**src/rtl/pipe_hazard_ctrl.sv**
```systemverilog
// rtl/pipe_hazard_ctrl.sv - 5-stage pipeline stall/flush/slot-kill controller (optional PIPE_CTRL_PERF_EN counters)
module pipe_hazard_ctrl #(
  parameter int ADDR_W = 32,
  parameter int PERF_W = 32
) (
  input  logic              clk,
  input  logic              rst,
  input  logic              req_if,
  input  logic              req_id,
  input  logic              req_ex,
  input  logic              req_mem,
  input  logic              if_busy,
  input  logic              exc_req,
  input  logic [ADDR_W-1:0] exc_pc,
  input  logic              id_likely_nt,
  output logic [4:0]        stall,
  output logic [4:0]        flush,
  output logic              clrslot,
  output logic              redirect,
  output logic [ADDR_W-1:0] redirect_pc,
  output logic [PERF_W-1:0] perf_stall_cnt,
  output logic [PERF_W-1:0] perf_flush_cnt
);

  typedef enum logic {
    RUN      = 1'b0,
    EXC_WAIT = 1'b1
  } state_t;

  state_t            state;
  logic [ADDR_W-1:0] exc_pc_q;
  logic              slot_pend;
  logic              kill_want;

  assign kill_want = id_likely_nt | slot_pend;

  // Output decode: exception handling first, otherwise deepest stall requester sets the hold/bubble boundary
  always_comb begin
    stall       = 5'b00000;
    flush       = 5'b00000;
    clrslot     = 1'b0;
    redirect    = 1'b0;
    redirect_pc = '0;
    if (rst) begin
      stall = 5'b00000;
    end else if (state == EXC_WAIT) begin
      if (if_busy) begin
        stall = 5'b11111;
      end else begin
        flush       = 5'b11110;
        redirect    = 1'b1;
        redirect_pc = exc_pc_q;
      end
    end else if (exc_req) begin
      if (if_busy) begin
        stall = 5'b11111;
      end else begin
        flush       = 5'b11110;
        redirect    = 1'b1;
        redirect_pc = exc_pc;
      end
    end else begin
      if (req_mem) begin
        stall = 5'b01111;
        flush = 5'b10000;
      end else if (req_ex) begin
        stall = 5'b00111;
        flush = 5'b01000;
      end else if (req_id) begin
        stall = 5'b00011;
        flush = 5'b00100;
      end else if (req_if) begin
        stall = 5'b00001;
        flush = 5'b00010;
      end
      clrslot = kill_want & ~stall[1];
    end
  end

  // Exception deferral FSM plus the pending delay-slot kill
  always_ff @(posedge clk or posedge rst) begin
    if (rst) begin
      state     <= RUN;
      exc_pc_q  <= '0;
      slot_pend <= 1'b0;
    end else begin
      case (state)
        RUN: begin
          if (exc_req) begin
            // Either flushed now or flushed when the bus frees; the kill is moot either way
            slot_pend <= 1'b0;
            if (if_busy) begin
              exc_pc_q <= exc_pc;
              state    <= EXC_WAIT;
            end
          end else if (kill_want & stall[1]) begin
            slot_pend <= 1'b1;
          end else if (clrslot) begin
            slot_pend <= 1'b0;
          end
        end
        EXC_WAIT: begin
          if (!if_busy) begin
            slot_pend <= 1'b0;
            state     <= RUN;
          end
        end
        default: state <= RUN;
      endcase
    end
  end

`ifdef PIPE_CTRL_PERF_EN
  logic [PERF_W-1:0] stall_cnt_q;
  logic [PERF_W-1:0] flush_cnt_q;

  // Saturating event counters for front-end stall cycles and exception redirects
  always_ff @(posedge clk or posedge rst) begin
    if (rst) begin
      stall_cnt_q <= '0;
      flush_cnt_q <= '0;
    end else begin
      if (stall[0] && (stall_cnt_q != {PERF_W{1'b1}})) stall_cnt_q <= stall_cnt_q + 1'b1;
      if (redirect && (flush_cnt_q != {PERF_W{1'b1}})) flush_cnt_q <= flush_cnt_q + 1'b1;
    end
  end

  assign perf_stall_cnt = rst ? '0 : stall_cnt_q;
  assign perf_flush_cnt = rst ? '0 : flush_cnt_q;
`else
  assign perf_stall_cnt = '0;
  assign perf_flush_cnt = '0;
`endif

endmodule
```
**config.mk**
```make
export PLATFORM = asap7
export DESIGN_NAME = pipe_hazard_ctrl
export DESIGN_NICKNAME = d
export VERILOG_FILES = /design/src/rtl/pipe_hazard_ctrl.sv
export SDC_FILE = /design/constraint.sdc
export NUM_CORES = 1
export LEC_CHECK = 0
export BUFFER_PORTS_ARGS = -buffer_cell BUFx2_ASAP7_75t_R
export CAP_MARGIN = 20
export CORE_ASPECT_RATIO = 1.5
export CORE_MARGIN = 0.75
export CORE_UTILIZATION = 50
export CORNER = TC
export DETAILED_ROUTE_END_ITERATION = 10
export PLACE_DENSITY = 0.83
export REMOVE_ABC_BUFFERS = 1
export SETUP_SLACK_MARGIN = 10.0
export SYNTH_ARGS = -nofsm -noshare
export SYNTH_HDL_FRONTEND = slang
export SYNTH_SLANG_ARGS = --single-unit
export TNS_END_PERCENT = 1
```
**constraint.sdc**
```tcl
# times in ps, capacitances in fF
create_clock -name clk -period 760 [get_ports clk]
set_clock_uncertainty 20 [all_clocks]
set_input_delay 38 -clock clk [delete_from_list [all_inputs] [get_ports clk]]
set_output_delay 38 -clock clk [all_outputs]
set_load 2 [all_outputs]
```
* Yosys cells after proc, flatten, opt, wreduce, memory -nomap -nowiden *
Index checks and enable logic that the tools add are counted.

word-level totals
  input port bits = 41
  flip-flop bits (word level) = 34
  memory bits (writable) = 0
  ROM bits = 0
  memories kept = 0
  bits in latches = 0

operators by class
  add/subtract/negate cells = 0
  mux-type cells = 39
  eq/ne operators = 2
  div/mod/pow operators = 0
  shift-type cells = 0
  magnitude comparators = 0
  $mul = 0
  bitwise gates (word level) = 5
  reduce and logical (&&, ||, !) cells = 2

operators by type and width
  kind                                           count
  32-bit two-way mux                             5
  5-bit two-way mux                              12
  1-bit two-way mux                              14
  4-bit two-way mux                              2
  3-bit two-way mux                              2
  2-bit two-way mux                              2
  4-bit inequality test (second input constant)  1
  1-bit one-hot mux with 2 select lines          2
  3-bit AND reduction                            1
  1-bit AND                                      2
  2-bit inequality test (second input constant)  1
  1-bit NOT                                      2
  2-bit AND reduction                            1
  1-bit bitwise OR                               1

* Depth between registers and ports, before layout *
Gate-level depths: netlist of run 1.

  depth after elaboration = 16
  gate-level depth with buffers = 7

* Worst setup path before layout of run 1 *
OpenSTA, ideal clock, no wires.

  kind = in2out
  from = input rst
  to = output stall[0]
  slack = 436.1 ps
  data required time = 702.0 ps
  arrival = 265.9 ps
  path buffers = 1
  cell stages on the path = 4
  path through = BUFx2 -> INVx1 -> AND3x2 -> AO21x1

on the way
  word-level cells in the longest chain between the ends = 1

RTL lines
  item               RTL line  text
  start, declared    7         input logic rst,
  5-bit two-way mux  44        if (rst) begin
  end, declared      16        output logic [4:0] stall,

Every way passes these cells.

* Worst setup path in the final report of run 1 *
  from = register state
  to = output redirect_pc[24]

on the way
  word-level cells in the longest chain between the ends = 2

RTL lines
  item                    RTL line  text
  start, declared         30        state_t state;
  start signal, assigned  83        state <= RUN;
  start signal, assigned  94        state <= EXC_WAIT;
  start signal, assigned  105       state <= RUN;
  32-bit two-way mux      46        end else if (state == EXC_WAIT) begin
  32-bit two-way mux      44
  end, declared           20        output logic [ADDR_W-1:0] redirect_pc,

Every way passes these cells.

==> results of run 1 <==
[logic make-up (layout without fill, tap and decap cells)]
logic type / after synthesis / in the layout / share of synthesized area
buffers and inverters: 98 / 135 / 0.192
flip-flops: 34 / 34 / 0.334
AO/OA/AOI/OAI: 73 / 73 / 0.206
AND/OR/NAND/NOR: 116 / 116 / 0.265
other: 2 / 99 / 0.00227
[final timing paths]
| path | to | cells past startpoint | start | slack (ps) |
|---|---|---|---|---|
| hold reg to reg | exc_pc_q[19] | 2 | exc_pc_q[19] | 48 |
| hold / removal | exc_pc_q[16] | 3 | exc_pc[16] | 3 |
| max in group asynchronous | exc_pc_q[5] | 4 | rst | 575 |
| setup / recovery | redirect_pc[24] | 6 | state | 309 |
| min in group asynchronous | exc_pc_q[2] | 4 | rst | 82 |
| setup reg to reg | exc_pc_q[7] | 6 | state | 340 |
[registers in the layout, summed over array words and instances (netlist names)]
| signal | count |
|---|---|
| exc_pc_q | 32 |
| slot_pend | 1 |
| state | 1 |
[synthesized netlist by cell type]
master       count
NOR2x1           2
OR3x1           36
OR5x1            1
AO21x1           3
TIEHIx1          1
BUFx2           78
BUFx6f           5
AND2x2           4
INVx1            7
INVx2            1
DFFASRHQNx1     34
AND4x1           1
AND3x1           3
NAND2x1         66
OR4x1            1
TIELOx1          1
OA211x2          1
OR2x2            1
OA21x2          33
AOI21x1         36
AND3x2           1
BUFx3            7
[power breakdown]
group / internal, mW / switching, mW / leakage [nW]
Combinational: 0.0249 / 0.0289 / 25.4
Clock: 0.00930 / 0.0165 / 0.477
Sequential: 0.0578 / 0.00632 / 6.41
[cell usage in the layout, fill, tap and decap left out, drive strengths merged]
cell type,instances
BUF,127
NAND2,66
TIELO,65
OR3,36
AOI21,36
DFFASRHQN,34
TIEHI,34
OA21,33
INV,8
AND2,4
AND3,4
AO21,3
NOR2,2
OR5,1
AND4,1
OA211,1
OR4,1
OR2,1
[layout make-up]
type | count | area [um^2] | share of cell area
well taps | 78 | 2.27 | 0.0480
inverters | 8 | 0.365 | 0.00770
flip-flops and latches | 34 | 12.9 | 0.272
repair buffers | 120 | 8.82 | 0.186
multi-input cells | 189 | 18.2 | 0.384
tie cells | 99 | 4.33 | 0.0914
clock buffers | 7 | 0.510 | 0.0108
[per-layer routing]
| metal | routed length (um) | up-vias | track usage |
|---|---|---|---|
| M2 | 239 | 1589 | 0.164 |
| M3 | 416 | 229 | 0.201 |
| M1 | - | 1157 | - |
| M6 | 0 | 0 | 0 |
| M5 | 54 | 0 | 0.0422 |
| M7 | 0 | - | 0 |
| M4 | 85 | 77 | 0.0346 |
[metrics by stage]
step                      hold WS, ps  area, um^2
final                            3.36        47.4
after global routing            0.416        47.4
after CTS                        3.41        47.4
after detailed placement         47.5        44.5
after global placement           47.5        44.5
after floorplan                  24.8        35.8
[tightest hold or removal path, cell delays in order]
cell and delay [ps]:
BUFx2 15, BUFx2 19, OA21x2 23
==> reports/qor.yml, run 1 <==
run_status:
  status: "completed"
setup_path:
  cp-start-kind: "register"
  critical_path_buf_inv_count: 3
  end_kind: "output pin"
  worstPathRequired_ps: 702
  crit_fanout: 37
  crit_family: "buffers and inverters"
  max_stage_delay_ps: 95
  cpMaxStageDelayCell: "AND3x1"
  crit_type: "reg -> out"
  crit_arrival_ps: 393
  crit_chain: "BUFx3 > AND3x1 > BUFx3 > NAND2x1 > AOI21x1 > BUFx2"
  worst_path_most_repeated_cell: "BUFx3"
yosys:
  ys_types: 22
  syn_area_per_cell_um2: 0.119
  synth-seq-cells: 34
  synth_area_leaders: "DFFASRHQNx1, NAND2x1, BUFx2"
  ys_warn_count: 1
  ys_seq_area_frac: 0.334
  yosys.area.top_type: "DFFASRHQNx1"
  syn_inst: 323
  synth_top_area_share: 0.334
  syn_area_um2: 38.5
clock_tree:
  cts_tree: "done"
  clock-root-buffer: "BUFx2"
  postCtsSetupBuffers: 0
  cts_resized: 0
  clock_latency_ps: 49
  clk_path_buf_depth: 2
  cts_made_buffers: 5
  cts_hold_buf: 32
  htreeDepth: 2
  clk_pin_slew_ps: 31
  cts_sinks: 34
detailed_routing:
  drt_iter0_markers: 46
  drtPass1Iterations: 2
  routed-via-count: 3052
  viasPerCell: 5.70
  wirelength_um: 795
  drc: 0
  post_drt_wl_per_cell_um: 1.49
  drtAntennaViolNets: 0
pwr:
  cellLeakagePower_nw: 32.3
  vdd_drop_max_mv: 0.915
  p_total_mw: 0.144
  power_per_cell_area_mw_per_mm2: 3040
die:
  start_util: 0.513
  dieArea_um2: 106
  die_x_um: 8.67
  die_h_um: 12.3
  core_area_um2: 75.1
  top_level_ports: 149
  rows: 39
final_layout:
  fill_cells: 449
  post-route-util: 0.631
  fin_nets: 498
  drive_gt1_frac: 0.368
  stdcell_count: 535
  syn_to_final_growth_pct: 22.9
  num_antenna_cells: 0
timing:
  hold_violations: 0
  tns_ps: 0
  slew_viol_final: 0
  fmax_mhz: 2220
  worst_pin_slew_ps: 204
  layout_setup_ws_ps: 309
  max_slew_margin: 0.362
  setup_viol: 0
  rsz0062_at_grt: "no"
  finalCriticalPeriod_ps: 451
  period_share: 0.593
placed_design:
  dp_hpwl_um: 575
  io_buffers: 83
  gp_congestion: 0.547
  post-place-cells: 496
  dp_slack_ps: 342
global_route:
  grt_usage: 0.0908
  grt_overflow: 0
  first_global_vias: 3127
  grt_pass1_wl_um: 1280
  grt_max_degree: 41
worst_hold_path:
  worstHoldPathType: "in -> reg"
flow_run:
  drv_cap: 0
No activity file was read; power rests on OpenSTA's default activity.
==> run 2: changes to the inputs <==
--- a/config.mk
+++ b/config.mk
@@ -9,10 +9,10 @@
 export CAP_MARGIN = 20
 export CORE_ASPECT_RATIO = 1.5
 export CORE_MARGIN = 0.75
-export CORE_UTILIZATION = 50
+export CORE_UTILIZATION = 48
 export CORNER = TC
 export DETAILED_ROUTE_END_ITERATION = 10
-export PLACE_DENSITY = 0.83
+export PLACE_DENSITY = 0.8
 export REMOVE_ABC_BUFFERS = 1
 export SETUP_SLACK_MARGIN = 10.0
 export SYNTH_ARGS = -nofsm -noshare
==> constraint.sdc (replaced) <==
# times in ps, capacitances in fF
create_clock -name clk -period 425 [get_ports clk]
set_clock_uncertainty 20 [all_clocks]
set_input_delay 21.25 -clock clk [delete_from_list [all_inputs] [get_ports clk]]
set_output_delay 21.25 -clock clk [all_outputs]
set_load 2 [all_outputs]
==> run 2 against run 1 <==
  * Die area rose by 3.6%
  * Combinational power is 90% higher
  * Highest routed layer unchanged
  * Wire length grew 2.4%
  * Cell count rose by 7.3%
  * Global-route usage is 0.23 points higher
  * Sequential share of layout area fell by 1.8 points
  * Non-clock buffer count grew 36
  * Clock power grew to 2.9 times the previous value
  * Critical path depth unchanged
==> reports/qor.yml, run 2 (same netlist as run 1, synthesis figures left out) <==
placed_design:
  io_buffers: 83  # unchanged
  gp_congestion: 0.529  # -3.4%
  post-place-cells: 501  # +1.0%
  dp_hpwl_um: 605  # +5.2%
  dp_slack_ps: 120  # -222 ps
  place_area_um2: 45.0  # +0.98%
detailed_routing:
  dr_wl_m3_um: 413  # -0.72%
  viasPerCell: 5.46  # -4.4%
  drtAntennaViolNets: 0  # unchanged
  routed-via-count: 3132  # +2.6%
  wirelength_um: 814  # +2.4%
  wl_m2_um: 261  # +9.2%
  drc: 0  # unchanged
  drt_iter0_markers: 99  # +120%
  wl_m4_um: 90  # +5.9%
  drtPass1Iterations: 2  # unchanged
  post_drt_wl_per_cell_um: 1.42  # -4.6%
die:
  die_x_um: 8.82  # +1.7%
  core_area_um2: 78.7  # +4.9%
  top_level_ports: 149  # unchanged
  dieArea_um2: 110  # +3.6%
  start_util: 0.489  # -0.0240
  die_h_um: 12.5  # +1.8%
  rows: 40  # +2.6%
clock_tree:
  clock-root-buffer: "BUFx4"
  clk_pin_slew_ps: 23  # -8 ps
  clock_latency_ps: 55  # +6 ps
  cts_tree: "done"
  cts_resized: 0  # unchanged
  cts_sinks: 34  # unchanged
  htreeDepth: 2  # unchanged
  cts_made_buffers: 5  # unchanged
  clk_path_buf_depth: 2  # unchanged
  postCtsSetupBuffers: 0  # unchanged
  cts_hold_buf: 65  # +100%
pwr:
  comb_power_share: 0.349  # -0.025
  sw_frac_of_total: 0.335  # -0.0248
  p_clk_frac: 0.258  # +0.079
  power_switching_mw: 0.0978  # +89%
  cellLeakagePower_nw: 36.1  # +12%
  p_seq_frac: 0.393  # -0.053
  vdd_drop_max_mv: 2.35  # +160%
  power_per_cell_area_mw_per_mm2: 5770  # +90%
  p_total_mw: 0.292  # +100%
  p_int_mw: 0.194  # +110%
timing:
  tns_ps: 0  # unchanged
  finalCriticalPeriod_ps: 368
  whs_ps: 1.91  # -1.45 ps
  setup_viol: 0  # unchanged
  worst_pin_slew_ps: 138  # -66.3 ps
  slew_viol_final: 0  # unchanged
  fmax_mhz: 2720
  layout_setup_ws_ps: 57.5  # -252 ps
  max_slew_margin: 0.569  # +0.207
  hold_violations: 0  # unchanged
  rsz0062_at_grt: "no"
  period_share: 0.865
final_layout:
  reg_top3: "exc_pc_q (32), slot_pend (1), state (1)"
  drive_gt1_frac: 0.415  # +0.0474
  fill_cells: 432  # -3.8%
  stdcell_count: 574  # +7.3%
  num_antenna_cells: 0  # unchanged
  final_common_cell: "BUFx2"
  post-route-util: 0.644  # +0.0128
  largest-register: "exc_pc_q"
  largest_reg_flops: 32  # unchanged
  fin_nets: 534  # +7.2%
  regArea_um2: 12.9  # unchanged
  syn_to_final_growth_pct: 31.5
  fin_area_um2: 50.7  # +7.0%
  multiInputGateArea_um2: 18.2  # unchanged
  final_cell_mix: "BUFx2, NAND2x1, TIELOx1"
global_route:
  grt_usage: 0.0931  # +0.00229
  first_global_vias: 3212  # +2.7%
  grt_pass1_wl_um: 1350  # +5.4%
  grt_max_degree: 37  # -9.8%
  grt_overflow: 0  # unchanged
setup_path:
  crit_fanout: 36  # -2.7%
  crit_type: "reg -> out"
  worstPathRequired_ps: 384  # -318 ps
  end_kind: "output pin"
  cp-start-kind: "register"
  crit_arrival_ps: 326  # -66 ps
run_status:
  status: "completed"
flow_run:
  drv_cap: 0  # unchanged
worst_hold_path:
  worstHoldPathType: "in -> reg"
==> run 2: worst paths after layout <==
path	startpoint	to	slack (ps)	cells past startpoint
max	state	redirect_pc[8]	57	6
min	exc_pc[26]	exc_pc_q[26]	2	4
max reg2reg	state	exc_pc_q[21]	133	5
min reg2reg	exc_pc_q[15]	exc_pc_q[15]	50	2
max in group asynchronous	rst	exc_pc_q[1]	265	3
min in group asynchronous	rst	slot_pend	5	2
==> run 2: critical path, stage by stage (launching register included) <==
cell and delay (ps):
DFFASRHQNx1 66, BUFx3 55, AND3x1 43, BUFx3 44, NAND2x1 18, AOI21x1 14, BUFx2 26
==> run 2: power by group through the flow <==
stage,Combinational (mW),Clock [mW],Sequential (mW)
6_report,0.102,0.0754,0.115
5_1_grt,0.107,0.0786,0.116
4_1_cts,0.102,0.0757,0.115
3_5_place_dp,0.0914,0,0.117
3_3_place_gp,0.0906,0,0.117
2_1_floorplan,0.0644,0,0.117
==> run 2: layout make-up <==
class | count | area share
timing repair buffer | 156 | 0.229
sequential | 34 | 0.254
inverter | 8 | 0.00719
tie | 99 | 0.0854
clock inverter | 1 | 0.00144
tap | 80 | 0.0460
clock buffer | 7 | 0.0181
multi-input combinational | 189 | 0.358
==> run 2: layer usage <==
layer	vias to the layer above	global-route usage	share of wire
M7	-	0	0
M6	0	0	0
M5	0	0.0361	0.060
M4	66	0.0328	0.11
M3	228	0.205	0.51
M2	1608	0.179	0.32
M1	1230	-	-
==> run 3: changes to the inputs <==
--- a/config.mk
+++ b/config.mk
@@ -12,7 +12,7 @@
 export CORE_UTILIZATION = 48
 export CORNER = TC
 export DETAILED_ROUTE_END_ITERATION = 10
-export PLACE_DENSITY = 0.8
+export PLACE_DENSITY = 0.82
 export REMOVE_ABC_BUFFERS = 1
 export SETUP_SLACK_MARGIN = 10.0
 export SYNTH_ARGS = -nofsm -noshare
==> run 3 against run 2 <==
  * Sequential cell count did not move
  * Non-clock buffer count unchanged
  * Cell area decreased by 0.69%
  * Register-to-register slack lost 31 ps
  * Sequential power about the same
  * Clock-buffer cell count is the same
  * Clock power fell by 25%
  * First-iteration DRC count down 57%
  * Global-route usage up 0.45 points
  * Total power decreased by 6.3%
  * Sequential share of layout area rose by 0.18 points
  * Critical path type unchanged
  * Largest cell class unchanged
  * Highest routed layer unchanged
==> reports/qor.yml, run 3 (same netlist as run 1, synthesis figures left out) <==
pwr:
  sw_frac_of_total: 0.347  # +0.0120
  vdd_drop_max_mv: 1.52  # -36%
  p_seq_frac: 0.424  # +0.031
  power_per_cell_area_mw_per_mm2: 5440  # -5.7%
  cellLeakagePower_nw: 35.4  # -1.9%
  power_switching_mw: 0.0949  # -3.0%
  comb_power_share: 0.371  # +0.022
  p_clk_frac: 0.205  # -0.053
  p_int_mw: 0.179  # -8.0%
timing:
  layout_setup_ws_ps: 40.8  # -16.6 ps
  worst_pin_slew_ps: 173  # +35.4 ps
  hold_violations: 0  # unchanged
  finalCriticalPeriod_ps: 384  # +16.6 ps
  rsz0062_at_grt: "no"
  fmax_mhz: 2600  # -4.3%
  max_slew_margin: 0.458  # -0.111
  period_share: 0.904  # +0.0392
  whs_ps: 3.80  # +1.89 ps
  setup_viol: 0  # unchanged
  slew_viol_final: 0  # unchanged
die:
  die_x_um: 8.82  # unchanged
  start_util: 0.489  # unchanged
  top_level_ports: 149  # unchanged
  rows: 40  # unchanged
  core_area_um2: 78.7  # unchanged
  die_h_um: 12.5  # unchanged
  dieArea_um2: 110  # unchanged
flow_run:
  drv_cap: 0  # unchanged
clock_tree:
  clock_latency_ps: 54  # about the same
  postCtsSetupBuffers: 0  # unchanged
  clock-root-buffer: "BUFx4"
  clk_pin_slew_ps: 21  # -3 ps
  cts_sinks: 34  # unchanged
  cts_made_buffers: 5  # unchanged
  cts_tree: "done"
  clk_path_buf_depth: 2  # unchanged
  htreeDepth: 2  # unchanged
setup_path:
  cpMaxStageDelayCell: "DFFASRHQNx1"
  max_stage_delay_ps: 118  # +52 ps
  cp-start-kind: "register"
  crit_type: "reg -> out"
  ff2ff_setup_slack_ps: 102  # -31 ps
  crit_chain: "AND3x1 > BUFx3 > NAND2x1 > AOI21x1 > BUFx2"
  critical_path_buf_inv_count: 2  # -1
  r2r-start: "state"
  crit_arrival_ps: 343  # +17 ps
  rr_worst_depth: 5  # unchanged
  end_kind: "output pin"
  crit_family: "flip-flops"
  worstPathRequired_ps: 384  # about the same
  crit_fanout: 20  # -44%
  reg2reg_to: "exc_pc_q[21]"
detailed_routing:
  routed-via-count: 3202  # +2.2%
  drtAntennaViolNets: 0  # unchanged
  wirelength_um: 851  # +4.5%
  viasPerCell: 5.59  # +2.4%
  drt_iter0_markers: 43  # -57%
  drtPass1Iterations: 2  # unchanged
  post_drt_wl_per_cell_um: 1.49  # +4.7%
  drc: 0  # unchanged
worst_hold_path:
  min_to: "exc_pc_q[26]"
  worstHoldPathType: "in -> reg"
  min_from: "exc_pc[26]"
  hold_depth: 4  # unchanged
placed_design:
  dp_slack_ps: 109  # -11.0 ps
  post-place-cells: 500  # -0.20%
  io_buffers: 83  # unchanged
  dp_hpwl_um: 589  # -2.7%
  gp_congestion: 0.536  # +1.5%
global_route:
  first_global_vias: 3277  # +2.0%
  grt_usage: 0.0976  # +0.00450
  grt_overflow: 0  # unchanged
  grt_pass1_wl_um: 1400  # +3.7%
  grt_max_degree: 65  # +76%
final_layout:
  fill_cells: 439  # +1.6%
  drive_gt1_frac: 0.414  # -0.00119
  largest-register: "exc_pc_q"
  stdcell_count: 573  # -0.17%
  final_cell_mix: "BUFx2, NAND2x1, TIELOx1"
  num_antenna_cells: 0  # unchanged
  largest_reg_flops: 32  # unchanged
  syn_to_final_growth_pct: 30.6
  final_common_cell: "BUFx2"
  fin_nets: 534  # unchanged
  reg_top3: "exc_pc_q (32), slot_pend (1), state (1)"
run_status:
  status: "completed"
run 3: power groups by stage:
stage / combinational [mW] / sequential, mW / clock (mW)
2_1_floorplan: 0.0644 / 0.117 / 0
3_3_place_gp: 0.0898 / 0.118 / 0
3_5_place_dp: 0.0904 / 0.118 / 0
4_1_cts: 0.101 / 0.116 / 0.0570
5_1_grt: 0.107 / 0.117 / 0.0596
6_report: 0.102 / 0.116 / 0.0562
run 3: worst max-delay path by stage:
| stage | from | to | slack, ps | cells after the start |
|---|---|---|---|---|
| 5_1_grt | state | redirect_pc[15] | 25 | 5 |
| 6_report | state | redirect_pc[13] | 41 | 5 |
| 3_5_place_dp | state | exc_pc_q[31] | 109 | 5 |
| 2_1_floorplan | state | exc_pc_q[0] | -72 | 3 |
| 4_1_cts | state | redirect_pc[24] | 48 | 5 |
| 3_3_place_gp | state | redirect_pc[13] | 114 | 5 |
run 3: per-stage QoR:
| step | TNS [ps] | util | cell area [um^2] | total power, mW |
|---|---|---|---|---|
| global route | 0 | 0.639 | 50.3 | 0.283 |
| global placement | 0 | 0.570 | 44.9 | 0.207 |
| detailed placement | 0 | 0.570 | 44.9 | 0.209 |
| floorplan | -2295 | - | 35.8 | 0.182 |
| finish | 0 | 0.639 | 50.3 | 0.274 |
| CTS | 0 | 0.639 | 50.3 | 0.274 |
run 3: worst min-delay path: cells and delay by family:
family | cells | cell delay, ps
buf+inv | 3 | 51
compound gates | 1 | 22
run 3: what timing repair did:
action,4_1_cts,5_1_grt
hold buffers,66,0
endpoints found under the hold margin,58,0
gates resized for setup,0,0
run 3: final cells by class:
class	count	area, um^2	share of cell area
clock buffer	7	0.656	0.0130
inverter	8	0.365	0.00724
multi-input combinational	189	18.2	0.361
sequential	34	12.9	0.256
tap	80	2.33	0.0463
tie	99	4.33	0.0860
timing repair buffer	156	11.6	0.230
run 3: per-layer routing:
metal / routed length, um / track usage / share of wire
M2: 255 / 0.187 / 0.30
M3: 433 / 0.208 / 0.51
M4: 93 / 0.0354 / 0.11
M5: 68 / 0.0475 / 0.080
M6: 0 / 0 / 0
M7: 0 / 0 / 0
